==> src/rtl/vc_pipe_drop_unit.sv <==
// vc_pipe_drop_unit
//
// Response filter between the instruction-memory response port and the
// fetch stage. It tracks how many memory requests are outstanding. When the
// fetch stage is squashed, it silently consumes the responses that belong to
// the squashed path. Responses for the redirected path pass through
// combinationally. The payload is never buffered: the only state is the
// two counters.
//
// Parameters:
//   p_msg_nbits    - response payload width
//   p_max_inflight - maximum outstanding requests (>= 1)
//   p_cnt_nbits    - counter width, must be able to hold p_max_inflight
//
// Ports:
//   clk, reset     - single clock, synchronous active-high reset
//   req_go         - a memory request is issued this cycle (counted when req_rdy)
//   req_rdy        - another request may be issued (registered state only)
//   squash         - aggregated squash from the fetch stage
//   in_msg/in_val  - memory response payload / valid
//   in_rdy         - response accepted (either forwarded or dropped)
//   out_msg/out_val- surviving response to the fetch stage
//   out_rdy        - fetch stage can accept
//   inflight       - outstanding request count
//   drop_cnt       - responses still to be discarded
module vc_pipe_drop_unit #(
   parameter int p_msg_nbits    = 32,
   parameter int p_max_inflight = 4,
   parameter int p_cnt_nbits    = 3
) (
   input  logic                   clk,
   input  logic                   reset,
   input  logic                   req_go,
   output logic                   req_rdy,
   input  logic                   squash,
   input  logic [p_msg_nbits-1:0] in_msg,
   input  logic                   in_val,
   output logic                   in_rdy,
   output logic [p_msg_nbits-1:0] out_msg,
   output logic                   out_val,
   input  logic                   out_rdy,
   output logic [p_cnt_nbits-1:0] inflight,
   output logic [p_cnt_nbits-1:0] drop_cnt
);

   localparam logic [p_cnt_nbits-1:0] MAX_INFLIGHT = p_cnt_nbits'(p_max_inflight);

   logic                   any_inflight;
   logic                   drop_now;
   logic                   req_fire;
   logic                   resp_fire;
   logic [p_cnt_nbits:0]   inflight_sum;
   logic [p_cnt_nbits-1:0] inflight_nxt;
   logic [p_cnt_nbits-1:0] drop_nxt;

   // The response currently on the port belongs to the squashed path. This
   // holds during the squash cycle itself and for as long as drops remain.
   assign drop_now     = squash || (drop_cnt != '0);
   assign any_inflight = (inflight != '0);

   // A response with no outstanding request is never accepted. Dropped
   // responses ignore out_rdy, so draining continues while fetch is stalled.
   assign in_rdy    = any_inflight && (drop_now || out_rdy);
   assign out_val   = in_val && any_inflight && !drop_now;
   assign out_msg   = in_msg;

   assign req_rdy   = (inflight != MAX_INFLIGHT);
   assign req_fire  = req_go && req_rdy;
   assign resp_fire = in_val && in_rdy;

   // The sum is formed one bit wider. req_fire is only possible below the
   // maximum and resp_fire only above zero, so the result always fits back
   // into the counter width.
   assign inflight_sum = {1'b0, inflight}
                       + (p_cnt_nbits+1)'(req_fire)
                       - (p_cnt_nbits+1)'(resp_fire);
   assign inflight_nxt = inflight_sum[p_cnt_nbits-1:0];

   // On squash, every old-path request not consumed this cycle becomes a
   // drop. A request fired in the same cycle is the redirected path and is
   // excluded because the reload uses the current inflight. A repeated squash
   // reloads the count, which already covers any drops still pending.
   always_comb begin
      drop_nxt = drop_cnt;
      if (squash)
         drop_nxt = inflight - p_cnt_nbits'(resp_fire);
      else if (resp_fire && (drop_cnt != '0))
         drop_nxt = drop_cnt - 1'b1;
   end

   always_ff @(posedge clk) begin
      if (reset) begin
         inflight <= '0;
         drop_cnt <= '0;
      end else begin
         inflight <= inflight_nxt;
         drop_cnt <= drop_nxt;
      end
   end

   // The widened sum cannot overflow. Its top bit is kept only so that the
   // arithmetic is explicit.
   logic unused_sum_msb;
   assign unused_sum_msb = inflight_sum[p_cnt_nbits];

endmodule

==> config.mk <==
export PLATFORM = ihp-sg13g2
export DESIGN_NAME = vc_pipe_drop_unit
export DESIGN_NICKNAME = d
export VERILOG_FILES = /design/src/rtl/vc_pipe_drop_unit.sv
export SDC_FILE = /design/constraint.sdc
export NUM_CORES = 1
export LEC_CHECK = 0
export ABC_AREA = 1
export BUFFER_PORTS_ARGS = -buffer_cell sg13g2_buf_2
export CORE_AREA = 18 18 81 84
export CTS_CLUSTER_DIAMETER = 100
export CTS_CLUSTER_SIZE = 8
export DETAILED_ROUTE_END_ITERATION = 16
export DIE_AREA = 0 0 99 102
export GPL_ROUTABILITY_DRIVEN = 0
export PLACE_DENSITY = 0.61
export SETUP_SLACK_MARGIN = 0.05
export SLEW_MARGIN = 15
export SYNTH_ARGS = -nofsm -noshare
export SYNTH_HDL_FRONTEND = slang
export SYNTH_SLANG_ARGS = --single-unit
==> constraint.sdc <==
create_clock -name clk -period 1.1 [get_ports clk]
set_input_delay 0.055 -clock clk [delete_from_list [all_inputs] [get_ports clk]]
set_output_delay 0.055 -clock clk [all_outputs]
set_load 0.1 [all_outputs]
Word level (Yosys, flattened, before mapping). Index checks and enable logic that the tools add are counted. Widths: inputs -> output; s select.

$add $sub $neg: 4. Eq/ne operators: 1. Muxes and demuxes: 2. Reduce and logical (&&, ||, !) cells: 12.

Operator list (number): $logic_and 1x1->1 (6); $mux 3 (2); $reduce_bool 3->1 (2); $sub 3x1->3 (2); $add 3x1->3 (1); $ne 3x3->1 const B (1); $sub 3x1->3 const B (1); $logic_or 1x1->1 (2); $reduce_bool 2->1 (1); $logic_not 1->1 (1).

Register bits after elaboration: 6. Output and inout bits: 41.

Depth between registers and ports, before layout. Gate-level depths: netlist of run 1.

Depth after elaboration: 8. Gate-level depth with buffers: 9.

Least setup slack after synthesis of run 1. No wires, ideal clock.

Kind: flip-flop to flip-flop. Start point: register inflight[2]. End point: register inflight[2]. Library setup time: 0.118 ns. Arrival: 1.561 ns. Data required time: 0.982 ns. Path slack: -0.579 ns. Cell stages (with the launch flop): 9. Period minus slack after synthesis: 1.679 ns. Path through: dfrbpq_1 -> nand2_2 -> nand2_2 -> nand3_1 -> xnor2_1 -> nand2_2 -> nand2_2 -> nand2_2 -> nor2b_2.

Longest elaborated chain between the ends: 4. Elaborated cells on any way between the ends: 7.

Ends and longest elaborated chain: start: declaration (RTL line 42) `output logic [p_cnt_nbits-1:0] inflight,`; start signal: assignment (RTL line 96) `inflight <= inflight_nxt;`; $ne 3x3->1 (RTL line 67) `assign req_rdy = (inflight != MAX_INFLIGHT);`; named net req_rdy (RTL line 34) `output logic req_rdy,`; $logic_and 1x1->1 (RTL line 68) `assign req_fire = req_go && req_rdy;`; $add 3x1->3 (RTL line 75) `+ (p_cnt_nbits+1)'(req_fire)`; $sub 3x1->3 (RTL line 76) `- (p_cnt_nbits+1)'(resp_fire);`.

The timed path passes the listed nets, and every way through them passes these cells. A chain may end at the register's enable or synchronous reset.

Worst setup path in the final report of run 1.
Start point: register inflight[0]. End point: register inflight[2].

Longest elaborated chain between the ends: 4. Elaborated cells on any way between the ends: 7.

Ends and longest elaborated chain (RTL line): $ne 3x3->1 / $reduce_bool 3->1 (equally long branches) (67, 59); $logic_and 1x1->1 (on tied branches) (68, 63); $add 3x1->3 / $logic_and 1x1->1 (equally long branches) (75, 69); $sub 3x1->3 (*) (76).

Mark *: on every way between the ends. The rest lies on a longest branch, timed or not.

==> impl_metrics.tcl, run 1 <==
set metrics [dict create \
    fin_crit_sh 1.006 \
    criticalPathCategory "flop to flop" \
    cts_max_level 1 \
    tap-cell-count 0 \
    max_cap_violations 0 \
    die_h_um 102 \
    synth_common_cells "buf_1 (32), inv_1 (12), nand2_1 (11)" \
    core-area_um2 4010 \
    final_nets 145 \
    cp_num_buf_inv 1 \
    route.vias.total 571 \
    grt_antenna_before_repair 0 \
    grt-ovfl-total 0 \
    yosys.area.top_type_share 0.2808 \
    grt_pass1_wl_um 3679 \
    grt_usage 0.03473 \
    power_density_nw_per_um2 1261 \
    ys_seq_area_frac 0.2808 \
    p_leak_nw 176.7 \
    holdPathEnd "drop_cnt[2]" \
    worst-r2r-setup-slack_ns -0.006 \
    peakVddDrop_mv 7.000 \
    grt_pass1_vias 562 \
    drive_gt1_frac 0.4381 \
    drt-initial-drc-count 41 \
    cpMostUsedCell "nand2_2" \
    worstHoldPathType "primary input to flop" \
    synth_top_cells_by_area "dfrbpq_1 (28%), buf_1 (22%), nand2_1 (7.6%)" \
    finalSetupViolCount 1 \
    hpwl_um 1743 \
    diodes 0 \
    clock-sinks 6 \
    crit_path_max_fanout 4 \
    clockBufferDepth 2 \
    via_per_inst 5.438 \
    start_util 0.2611 \
    use_metal3 0.03865 \
    ios 79 \
    crit_path_top_delay_cell "dfrbpq_2" \
    worstPathArrival_ns 1.14 \
    rsz0062_at_grt "true" \
    final_hold_viol_count 0 \
    synthCells 97 \
    metal4_usage 0.006582 \
    hp-start "reset" \
    drt_wl_total_um 2384 \
    synth_warnings 1 \
    die-area_um2 10100 \
    syn_to_final_growth_pct 16.64 \
    cts_root_buf "buf_2" \
    violations "setup timing" \
    stdcell_area_um2 1221 \
    fmax_ghz 0.9041 \
    synth.most_common_cell "buf_1" \
    path_cells "nor2_2 > a21oi_2 > buf_8 > nand2_1 > nand2b_2 > a21oi_2 > nand2_2 > nand2_2 > nand2_2 > nor2b_2" \
    crit_family "simple AND/OR/NAND/NOR gates" \
    route.detailed.drc 0 \
    r2r_start "inflight[0]" \
    crit_path_end_kind "flop" \
    ys.flop_type "dfrbpq_1" \
    grt_max_degree 6 \
    grt_use_metal2 0.1011 \
    outcome "finished with violations" \
    drtAntennaViolNets 0 \
    synth_cell_types 18 \
    min_period_ns 1.106 \
    finalWorstSetupSlack_ns -0.006091 \
    hold_depth 2 \
    drv_fanout 0 \
    cp-start-kind "flop" \
    r2r_cells 10 \
    die_x_um 99 \
    cts-buffers-inserted 3 \
    regToRegEndpoint "inflight[2]" \
    placed_cell_area_um2 1011 \
    required_ns 1.14 \
    drt-pass1-iter-count 4 \
    clk_latency_ns 0.14 \
    synth-seq-cells 6 \
    port-buffer-count 14 \
    grt_busiest_layer "Metal2" \
    clock-skew-final_ns 0.0005449 \
    slowest_delay_ns 0.20 \
    placementRows 17 \
    synth_top_cell_by_area "dfrbpq_1" \
    syn_area_um2 1047 \
    syn_area_per_cell_um2 10.79 \
    routedWlPerCell_um 22.70 \
    final_core_util 0.3045 \
    drv_slew 0 \
    cts_tree "done" \
    slew_headroom 0.9136 \
    clk_pin_slew_ns 0.04 \
    worst_slew_pin_slew_ns 0.2166 \
    p_total_mw 1.539 \
]
==> sequential cells by signal (all words and copies together), names as in the netlist <==
register and flops:
drop_cnt 3, inflight 3
==> report_power, final <==
part / switching (mW) / total [mW] / internal [mW]
clock network: 0.0522 / 0.106 / 0.0536
logic: 0.658 / 1.00 / 0.342
registers: 0.0400 / 0.433 / 0.394
==> cells in the final DEF (no fill, tap or decap) <==
cell type and count:
buf_8 2, nand2_1 10, buf_4 2, xnor2_1 2
nor3_2 1, a21oi_2 4, tiehi 6, buf_1 15
nor2_2 4, nand2b_2 1, and3_1 2, inv_2 2
dfrbpq_2 6, nand2_2 7, a22oi_1 1, inv_1 10
o21ai_1 3, nand3_1 4, buf_2 16, nor2_1 2
a21oi_1 4, nor2b_2 1
==> metal layers <==
layer   routed length, um  up-vias
Metal1                  -      284
Metal2               1427      249
Metal3                760       38
Metal4                196        0
Metal5                  0        -
==> metrics by stage <==
step | setup TNS (ns) | hold WS (ns) | setup WS, ns | cells
global route | -0.3467 | 0.06169 | -0.1266 | 105
detailed placement | 0 | 0.1104 | 0.02146 | 87
floorplan | -0.9465 | 0.1077 | -0.3598 | 102
finish | -0.006091 | 0.06919 | -0.006091 | 105
CTS | 0 | 0.06011 | 0.04223 | 102
global placement | 0 | 0.1104 | 0.05433 | 87
==> logic make-up after synthesis <==
kind of cell    Yosys count  synth area share
xor+xnor                  2           0.02773
simple gates             32            0.2842
flops                     6            0.2808
buf+inv                  44            0.2842
compound gates           12            0.1161
other cells               1          0.006933
==> repair_timing <==
| action | in CTS | in global routing |
|---|---|---|
| setup endpoints to repair | 2 | 8 |
| pin swaps | 5 | 10 |
| setup buffers | 12 | 7 |
| resized for setup | 1 | 12 |
| hold buffers | 0 | 0 |
==> cell type report <==
type	instances	area, um^2
tie	6	43.55
timing repair buffer	32	303.0
clock buffer	3	27.22
sequential	6	304.8
fill	296	2789
multi-input combinational	46	473.6
inverter	12	68.95
==> worst max path at each step <==
stage                 from     endpoint  cells after the start
2_1_floorplan  inflight[1]  inflight[2]                      9
3_3_place_gp   inflight[0]  inflight[2]                      9
3_5_place_dp   inflight[0]  inflight[2]                      9
4_1_cts        drop_cnt[1]  inflight[2]                      9
5_1_grt        drop_cnt[1]  inflight[2]                      9
6_report       inflight[0]  inflight[2]                     10
Power figures use the tool's default switching activity.
==> run 2, diff against run 1 <==
==> constraint.sdc (replaced) <==
create_clock -name clk -period 1.4 [get_ports clk]
set_input_delay 0.07 -clock clk [delete_from_list [all_inputs] [get_ports clk]]
set_output_delay 0.07 -clock clk [all_outputs]
set_load 0.1 [all_outputs]
==> run 2 against run 1 <==
Against the previous run:
- the flow now finishes without violations
- count of clock-buffer cells in the layout is 1 higher
- sequential share of layout area is 4.4 points higher
- critical endpoint unchanged
- register-to-register slack better by 0.27 ns
- clock skew hardly changed
- first-iteration DRC count is 78% lower
- highest routed layer unchanged
- global-route usage is 0.76 points lower
==> impl_metrics.tcl, run 2 (same netlist as run 1, synthesis figures left out) <==
set metrics [dict create \
    diodes 0 \
    p_seq_frac 0.331 \
    path_cells "nor2_2 > a21oi_2 > nand3_1 > xnor2_1 > nand2_2 > nand2_2 > nand2_2 > nor2b_2" \
    worst-r2r-setup-slack_ns 0.27 \
    placementRows 17 \
    route.vias.total 459 \
    drt-pass1-iter-count 2 \
    metal3_length_um 634 \
    clock-sinks 6 \
    grt_max_degree 6 \
    clk_pin_slew_ns 0.04 \
    start_util 0.2611 \
    die-area_um2 10100 \
    criticalPathCategory "flop to flop" \
    regToRegEndpoint "inflight[2]" \
    rsz0062_at_grt "false" \
    finalSetupViolCount 0 \
    peakVddDrop_mv 1.931 \
    grt_pass1_wl_um 2880 \
    drtAntennaViolNets 0 \
    outcome "complete, no violations" \
    grt_antenna_before_repair 0 \
    die_x_um 99 \
    fin_crit_sh 0.8091 \
    crit_path_end_kind "flop" \
    worst_slew_pin_slew_ns 0.2160 \
    combPwrFrac 0.583 \
    holdBufCountCts 0 \
    seqCellArea_um2 299.4 \
    hp-start "reset" \
    grt_pass1_vias 469 \
    cts_root_buf "buf_2" \
    clock-skew-final_ns 0.0002111 \
    p_total_mw 1.043 \
    worstHoldPathType "primary input to flop" \
    grt_usage 0.02712 \
    hold_depth 2 \
    p_sw_frac 0.5049 \
    drv_fanout 0 \
    r2r_cells 8 \
    cpMostUsedCell "nand2_2" \
    drt-initial-drc-count 9 \
    slew_headroom 0.9139 \
    port-buffer-count 14 \
    hpwl_um 1599 \
    cts_setup_buffers 0 \
    cts_max_level 1 \
    crit_path_top_delay_cell "dfrbpq_2" \
    final_nets 127 \
    power_density_nw_per_um2 1025 \
    clk_latency_ns 0.14 \
    core-area_um2 4010 \
    cts_resized 0 \
    cp_num_buf_inv 0 \
    nFillCells 301 \
    power.switching_uw 526.6 \
    p_leak_nw 187.1 \
    layout_common_cells "buf_2 (17), inv_1 (12), nand2_1 (11)" \
    route.detailed.drc 0 \
    final_hold_viol_count 0 \
    crit_family "simple AND/OR/NAND/NOR gates" \
    post-place-ws_ns 0.2678 \
    crit_path_max_fanout 5 \
    largestRegisters "drop_cnt x3, inflight x3" \
    ios 79 \
    finalWorstSetupSlack_ns 0.2672 \
    r2r_start "inflight[1]" \
    die_h_um 102 \
    internal_power_uw 516.1 \
    tap-cell-count 0 \
    wl_metal2_um 1125 \
    required_ns 1.43 \
    cp-start-kind "flop" \
    cts-buffers-inserted 3 \
    via_per_inst 5.216 \
    max_cap_violations 0 \
    multi_input_area_um2 448.2 \
    drv_slew 0 \
    worstPathArrival_ns 1.17 \
    pwr-share-clk 0.086 \
    holdPathEnd "drop_cnt[2]" \
    min_period_ns 1.133 \
    fin_setup_tns_ns 0 \
    drive_gt1_frac 0.3750 \
    syn_to_final_growth_pct -2.773 \
    routedWlPerCell_um 20.83 \
    cts_tree "done" \
    slowest_delay_ns 0.22 \
    fmax_ghz 0.8828 \
    clockBufferDepth 2 \
    grt-ovfl-total 0 \
    routed-wl-metal4_um 73 \
    drt_wl_total_um 1833 \
    mostFrequentLayoutCell "buf_2" \
]
==> run 2: changes by cell type in the layout (fill, tap and decap cells not counted), sizes merged <==
cell  delta
buf     -17
==> run 2: area by class of cell <==
class | count | area share
Tie cell | 6 | 0.04278
Multi-Input combinational cell | 46 | 0.4403
Sequential cell | 6 | 0.2941
Timing Repair Buffer | 14 | 0.1248
Inverter | 12 | 0.06417
Clock buffer | 4 | 0.03387
==> run 2: worst max path at each step <==
stage                     start     endpoint  cells past startpoint
floorplan           inflight[1]  inflight[2]                      9
global placement    inflight[1]  inflight[2]                      8
detailed placement  inflight[2]  inflight[2]                      8
CTS                 inflight[2]  inflight[2]                      8
global route        inflight[1]  inflight[2]                      8
finish              inflight[1]  inflight[2]                      8
==> run 2: worst reg2reg max path, delay by kind of cell (launching register included) <==
family	cells	stage delay, ns
AOI/OAI and AO/OA	1	0.11
and+or+nand+nor	6	0.54
xor gates and xnor gates	1	0.16
DFF	1	0.22
==> run 2: routing by layer <==
metal	GRT usage	up-vias	part of all wire
Metal1	-	249	-
Metal4	0.005642	0	0.040
Metal3	0.03233	24	0.35
Metal2	0.07569	186	0.61
Metal5	0	-	0
==> run 2: power by group through the flow <==
| stage | logic (mW) | clock network, mW | registers (mW) |
|---|---|---|---|
| final | 0.608 | 0.0898 | 0.345 |
| after global routing | 0.655 | 0.0966 | 0.353 |
| after CTS | 0.616 | 0.0902 | 0.346 |
| after detailed placement | 0.613 | 0 | 0.349 |
| after global placement | 0.607 | 0 | 0.348 |
| after floorplan | 0.523 | 0 | 0.506 |
==> run 2: per-stage QoR <==
step                hold slack (ns)  instance area, um^2  cells  utilization
floorplan                    0.1227                 1089    102            -
global placement             0.1404                983.4     84       0.2452
detailed placement           0.1404                983.4     84       0.2452
CTS                         0.07336                 1018     88       0.2538
global route                0.07457                 1018     88       0.2538
finish                      0.07037                 1018     88       0.2538
==> run 3, diff against run 2 <==
--- a/config.mk
+++ b/config.mk
@@ -5,7 +5,7 @@
 export SDC_FILE = /design/constraint.sdc
 export NUM_CORES = 1
 export LEC_CHECK = 0
-export ABC_AREA = 1
+export ABC_AREA = 0
 export BUFFER_PORTS_ARGS = -buffer_cell sg13g2_buf_2
 export CORE_AREA = 18 18 81 84
 export CTS_CLUSTER_DIAMETER = 100
@@ -13,7 +13,7 @@
 export DETAILED_ROUTE_END_ITERATION = 16
 export DIE_AREA = 0 0 99 102
 export GPL_ROUTABILITY_DRIVEN = 0
-export PLACE_DENSITY = 0.61
+export PLACE_DENSITY = 0.63
 export SETUP_SLACK_MARGIN = 0.05
 export SLEW_MARGIN = 15
 export SYNTH_ARGS = -nofsm -noshare
==> constraint.sdc (replaced) <==
create_clock -name clk -period 1.1 [get_ports clk]
set_input_delay 0.055 -clock clk [delete_from_list [all_inputs] [get_ports clk]]
set_output_delay 0.055 -clock clk [all_outputs]
set_load 0.1 [all_outputs]
==> run 3 against run 2 <==
Against the previous run:
- combinational power decreased by 71%
- sequential share of layout area decreased by 4.6 points
- critical path type is now flop to primary output
- final cell count rose by 13%
- critical path depth fell by 4
- largest power group is now registers
- worst hold slack better by 0.022 ns
- highest routed layer unchanged
- synthesized cell count increased by 3.1%
- global-route usage up 0.93 points
- clock power rose by 11%
==> impl_metrics.tcl, run 3 <==
set metrics [dict create \
    synth.most_common_cell "buf_1" \
    drv_slew 0 \
    crit_path_end_kind "primary output" \
    core-area_um2 4010 \
    syn_area_um2 1147 \
    die_h_um 102 \
    clockBufferDepth 2 \
    drtAntennaViolNets 0 \
    worstHoldPathType "primary input to flop" \
    yosys.area.top_type_share 0.2563 \
    worstPathArrival_ns 0.97 \
    post-place-ws_ns 0.1776 \
    placed_cell_area_um2 1145 \
    p_seq_frac 0.535 \
    synth_top_cells_by_area "dfrbpq_1 (26%), buf_1 (20%), a21oi_1 (6.3%)" \
    p_total_uw 595.9 \
    syn_to_final_growth_pct 6.962 \
    criticalPathCategory "flop to primary output" \
    path_cells "or3_1 > nand3_1 > nor4_2 > buf_16" \
    clock-skew-final_ns 0.002650 \
    finalSetupViolCount 0 \
    placementRows 17 \
    p_leak_nw 176.5 \
    synth_cell_types 26 \
    clk_pin_slew_ns 0.04 \
    final_hold_viol_count 0 \
    cts_tree "done" \
    via_per_inst 5.899 \
    pwr-share-clk 0.169 \
    synth-seq-cells 6 \
    die_x_um 99 \
    grt_max_degree 9 \
    finalWorstSetupSlack_ns 0.07796 \
    metal3_length_um 1175 \
    layout_common_cells "buf_2 (16), buf_1 (11), a21oi_1 (7)" \
    route.vias.total 584 \
    nFillCells 290 \
    slew_headroom 0.8969 \
    port-buffer-count 14 \
    worst-r2r-setup-slack_ns 0.17 \
    route.detailed.drc 0 \
    fin_setup_tns_ns 0 \
    grt_usage 0.03640 \
    rsz0062_at_grt "true" \
    ios 79 \
    dr.max_layer_used "Metal4" \
    min_period_ns 1.022 \
    required_ns 1.04 \
    synth_top_cell_by_area "dfrbpq_1" \
    hpwl_um 2159 \
    routedWlPerCell_um 26.18 \
    routed-wl-metal4_um 39 \
    holdWs_ns 0.09217 \
    r2r_cells 5 \
    start_util 0.2860 \
    fmax_ghz 0.9784 \
    diodes 0 \
    final_nets 139 \
    cp-start-kind "flop" \
    grt_pass1_vias 564 \
    cts_max_level 1 \
    synth_common_cells "buf_1 (32), a21oi_1 (8), dfrbpq_1 (6)" \
    drt-pass1-iter-count 4 \
    synthCells 100 \
    outcome "complete, no violations" \
    drv_fanout 0 \
    tap-cell-count 0 \
    syn_area_per_cell_um2 11.47 \
    wl_metal2_um 1376 \
    grt_pass1_wl_um 3924 \
    crit_path_max_fanout 6 \
    drt_wl_total_um 2592 \
    stdcell_area_um2 1227 \
    regToRegEndpoint "inflight[0]" \
    hp-start "reset" \
    ys.flop_type "dfrbpq_1" \
    drive_gt1_frac 0.3131 \
    crit_path_top_delay_cell "nor4_2" \
    synth_warnings 1 \
    ys_seq_area_frac 0.2563 \
    clock-sinks 6 \
    crit_family "simple AND/OR/NAND/NOR gates" \
    combPwrFrac 0.297 \
    cp_num_buf_inv 1 \
    p_sw_frac 0.2913 \
    grt-ovfl-total 0 \
    worst_slew_pin_slew_ns 0.2585 \
    slowest_delay_ns 0.25 \
    r2r_start "inflight[2]" \
    mostFrequentLayoutCell "buf_2" \
    power_density_nw_per_um2 485.8 \
    internal_power_uw 422.1 \
    hold_depth 2 \
    grt_antenna_before_repair 0 \
    fin_crit_sh 0.9291 \
    cts-buffers-inserted 3 \
    cts_root_buf "buf_2" \
    die-area_um2 10100 \
    holdPathEnd "drop_cnt[2]" \
    clk_latency_ns 0.14 \
    max_cap_violations 0 \
    power.switching_uw 173.6 \
    drt-initial-drc-count 61 \
    largestRegisters "drop_cnt x3, inflight x3" \
    peakVddDrop_mv 2.765 \
]
run 3: stage by stage:
step,util,cells
floorplan,-,105
global placement,0.2855,89
detailed placement,0.2855,89
CTS,0.2923,92
global route,0.3059,99
finish,0.3059,99
run 3: repair_timing:
item,in CTS,in global routing
endpoints found under the setup margin,1,2
setup buffers,0,7
resized for setup,0,1
hold buffers,0,0
pin swaps,2,2
run 3: cell type report:
type                    count  area, um^2  area share
multi-input cells          54       580.6      0.4734
repair buffers             25       243.1      0.1982
tie cells                   6       43.55     0.03550
inverters                   5       27.22     0.02219
clock buffers               3       27.22     0.02219
flip-flops and latches      6       304.8      0.2485
run 3: kinds of logic (layout without fill, tap and decap cells):
family          count (synthesis)  in the layout  share of synthesized area
compound gates                 20             20                     0.1946
buf+inv                        39             33                     0.2516
other cells                     1              6                   0.006329
flops                           6              6                     0.2563
simple gates                   34             34                     0.2911
run 3: metal layers:
layer / vias up / global-route usage
Metal1: 307 / -
Metal2: 265 / 0.08933
Metal3: 12 / 0.05797
Metal4: 0 / 0.001410
Metal5: - / 0
run 3: worst max path at each step:
stage	start	endpoint	depth (start not counted)
after floorplan	inflight[1]	out_val	3
after CTS	inflight[0]	out_val	4
after detailed placement	inflight[2]	inflight[0]	5
after global routing	inflight[0]	out_val	4
final	inflight[0]	out_val	4
after global placement	inflight[0]	out_val	4
run 3: power by group through the flow:
stage	Combinational [mW]	Clock, mW	Sequential, mW
2_1_floorplan	0.317	0	0.356
3_3_place_gp	0.165	0	0.322
3_5_place_dp	0.167	0	0.322
4_1_cts	0.167	0.107	0.319
5_1_grt	0.192	0.121	0.319
6_report	0.177	0.100	0.319
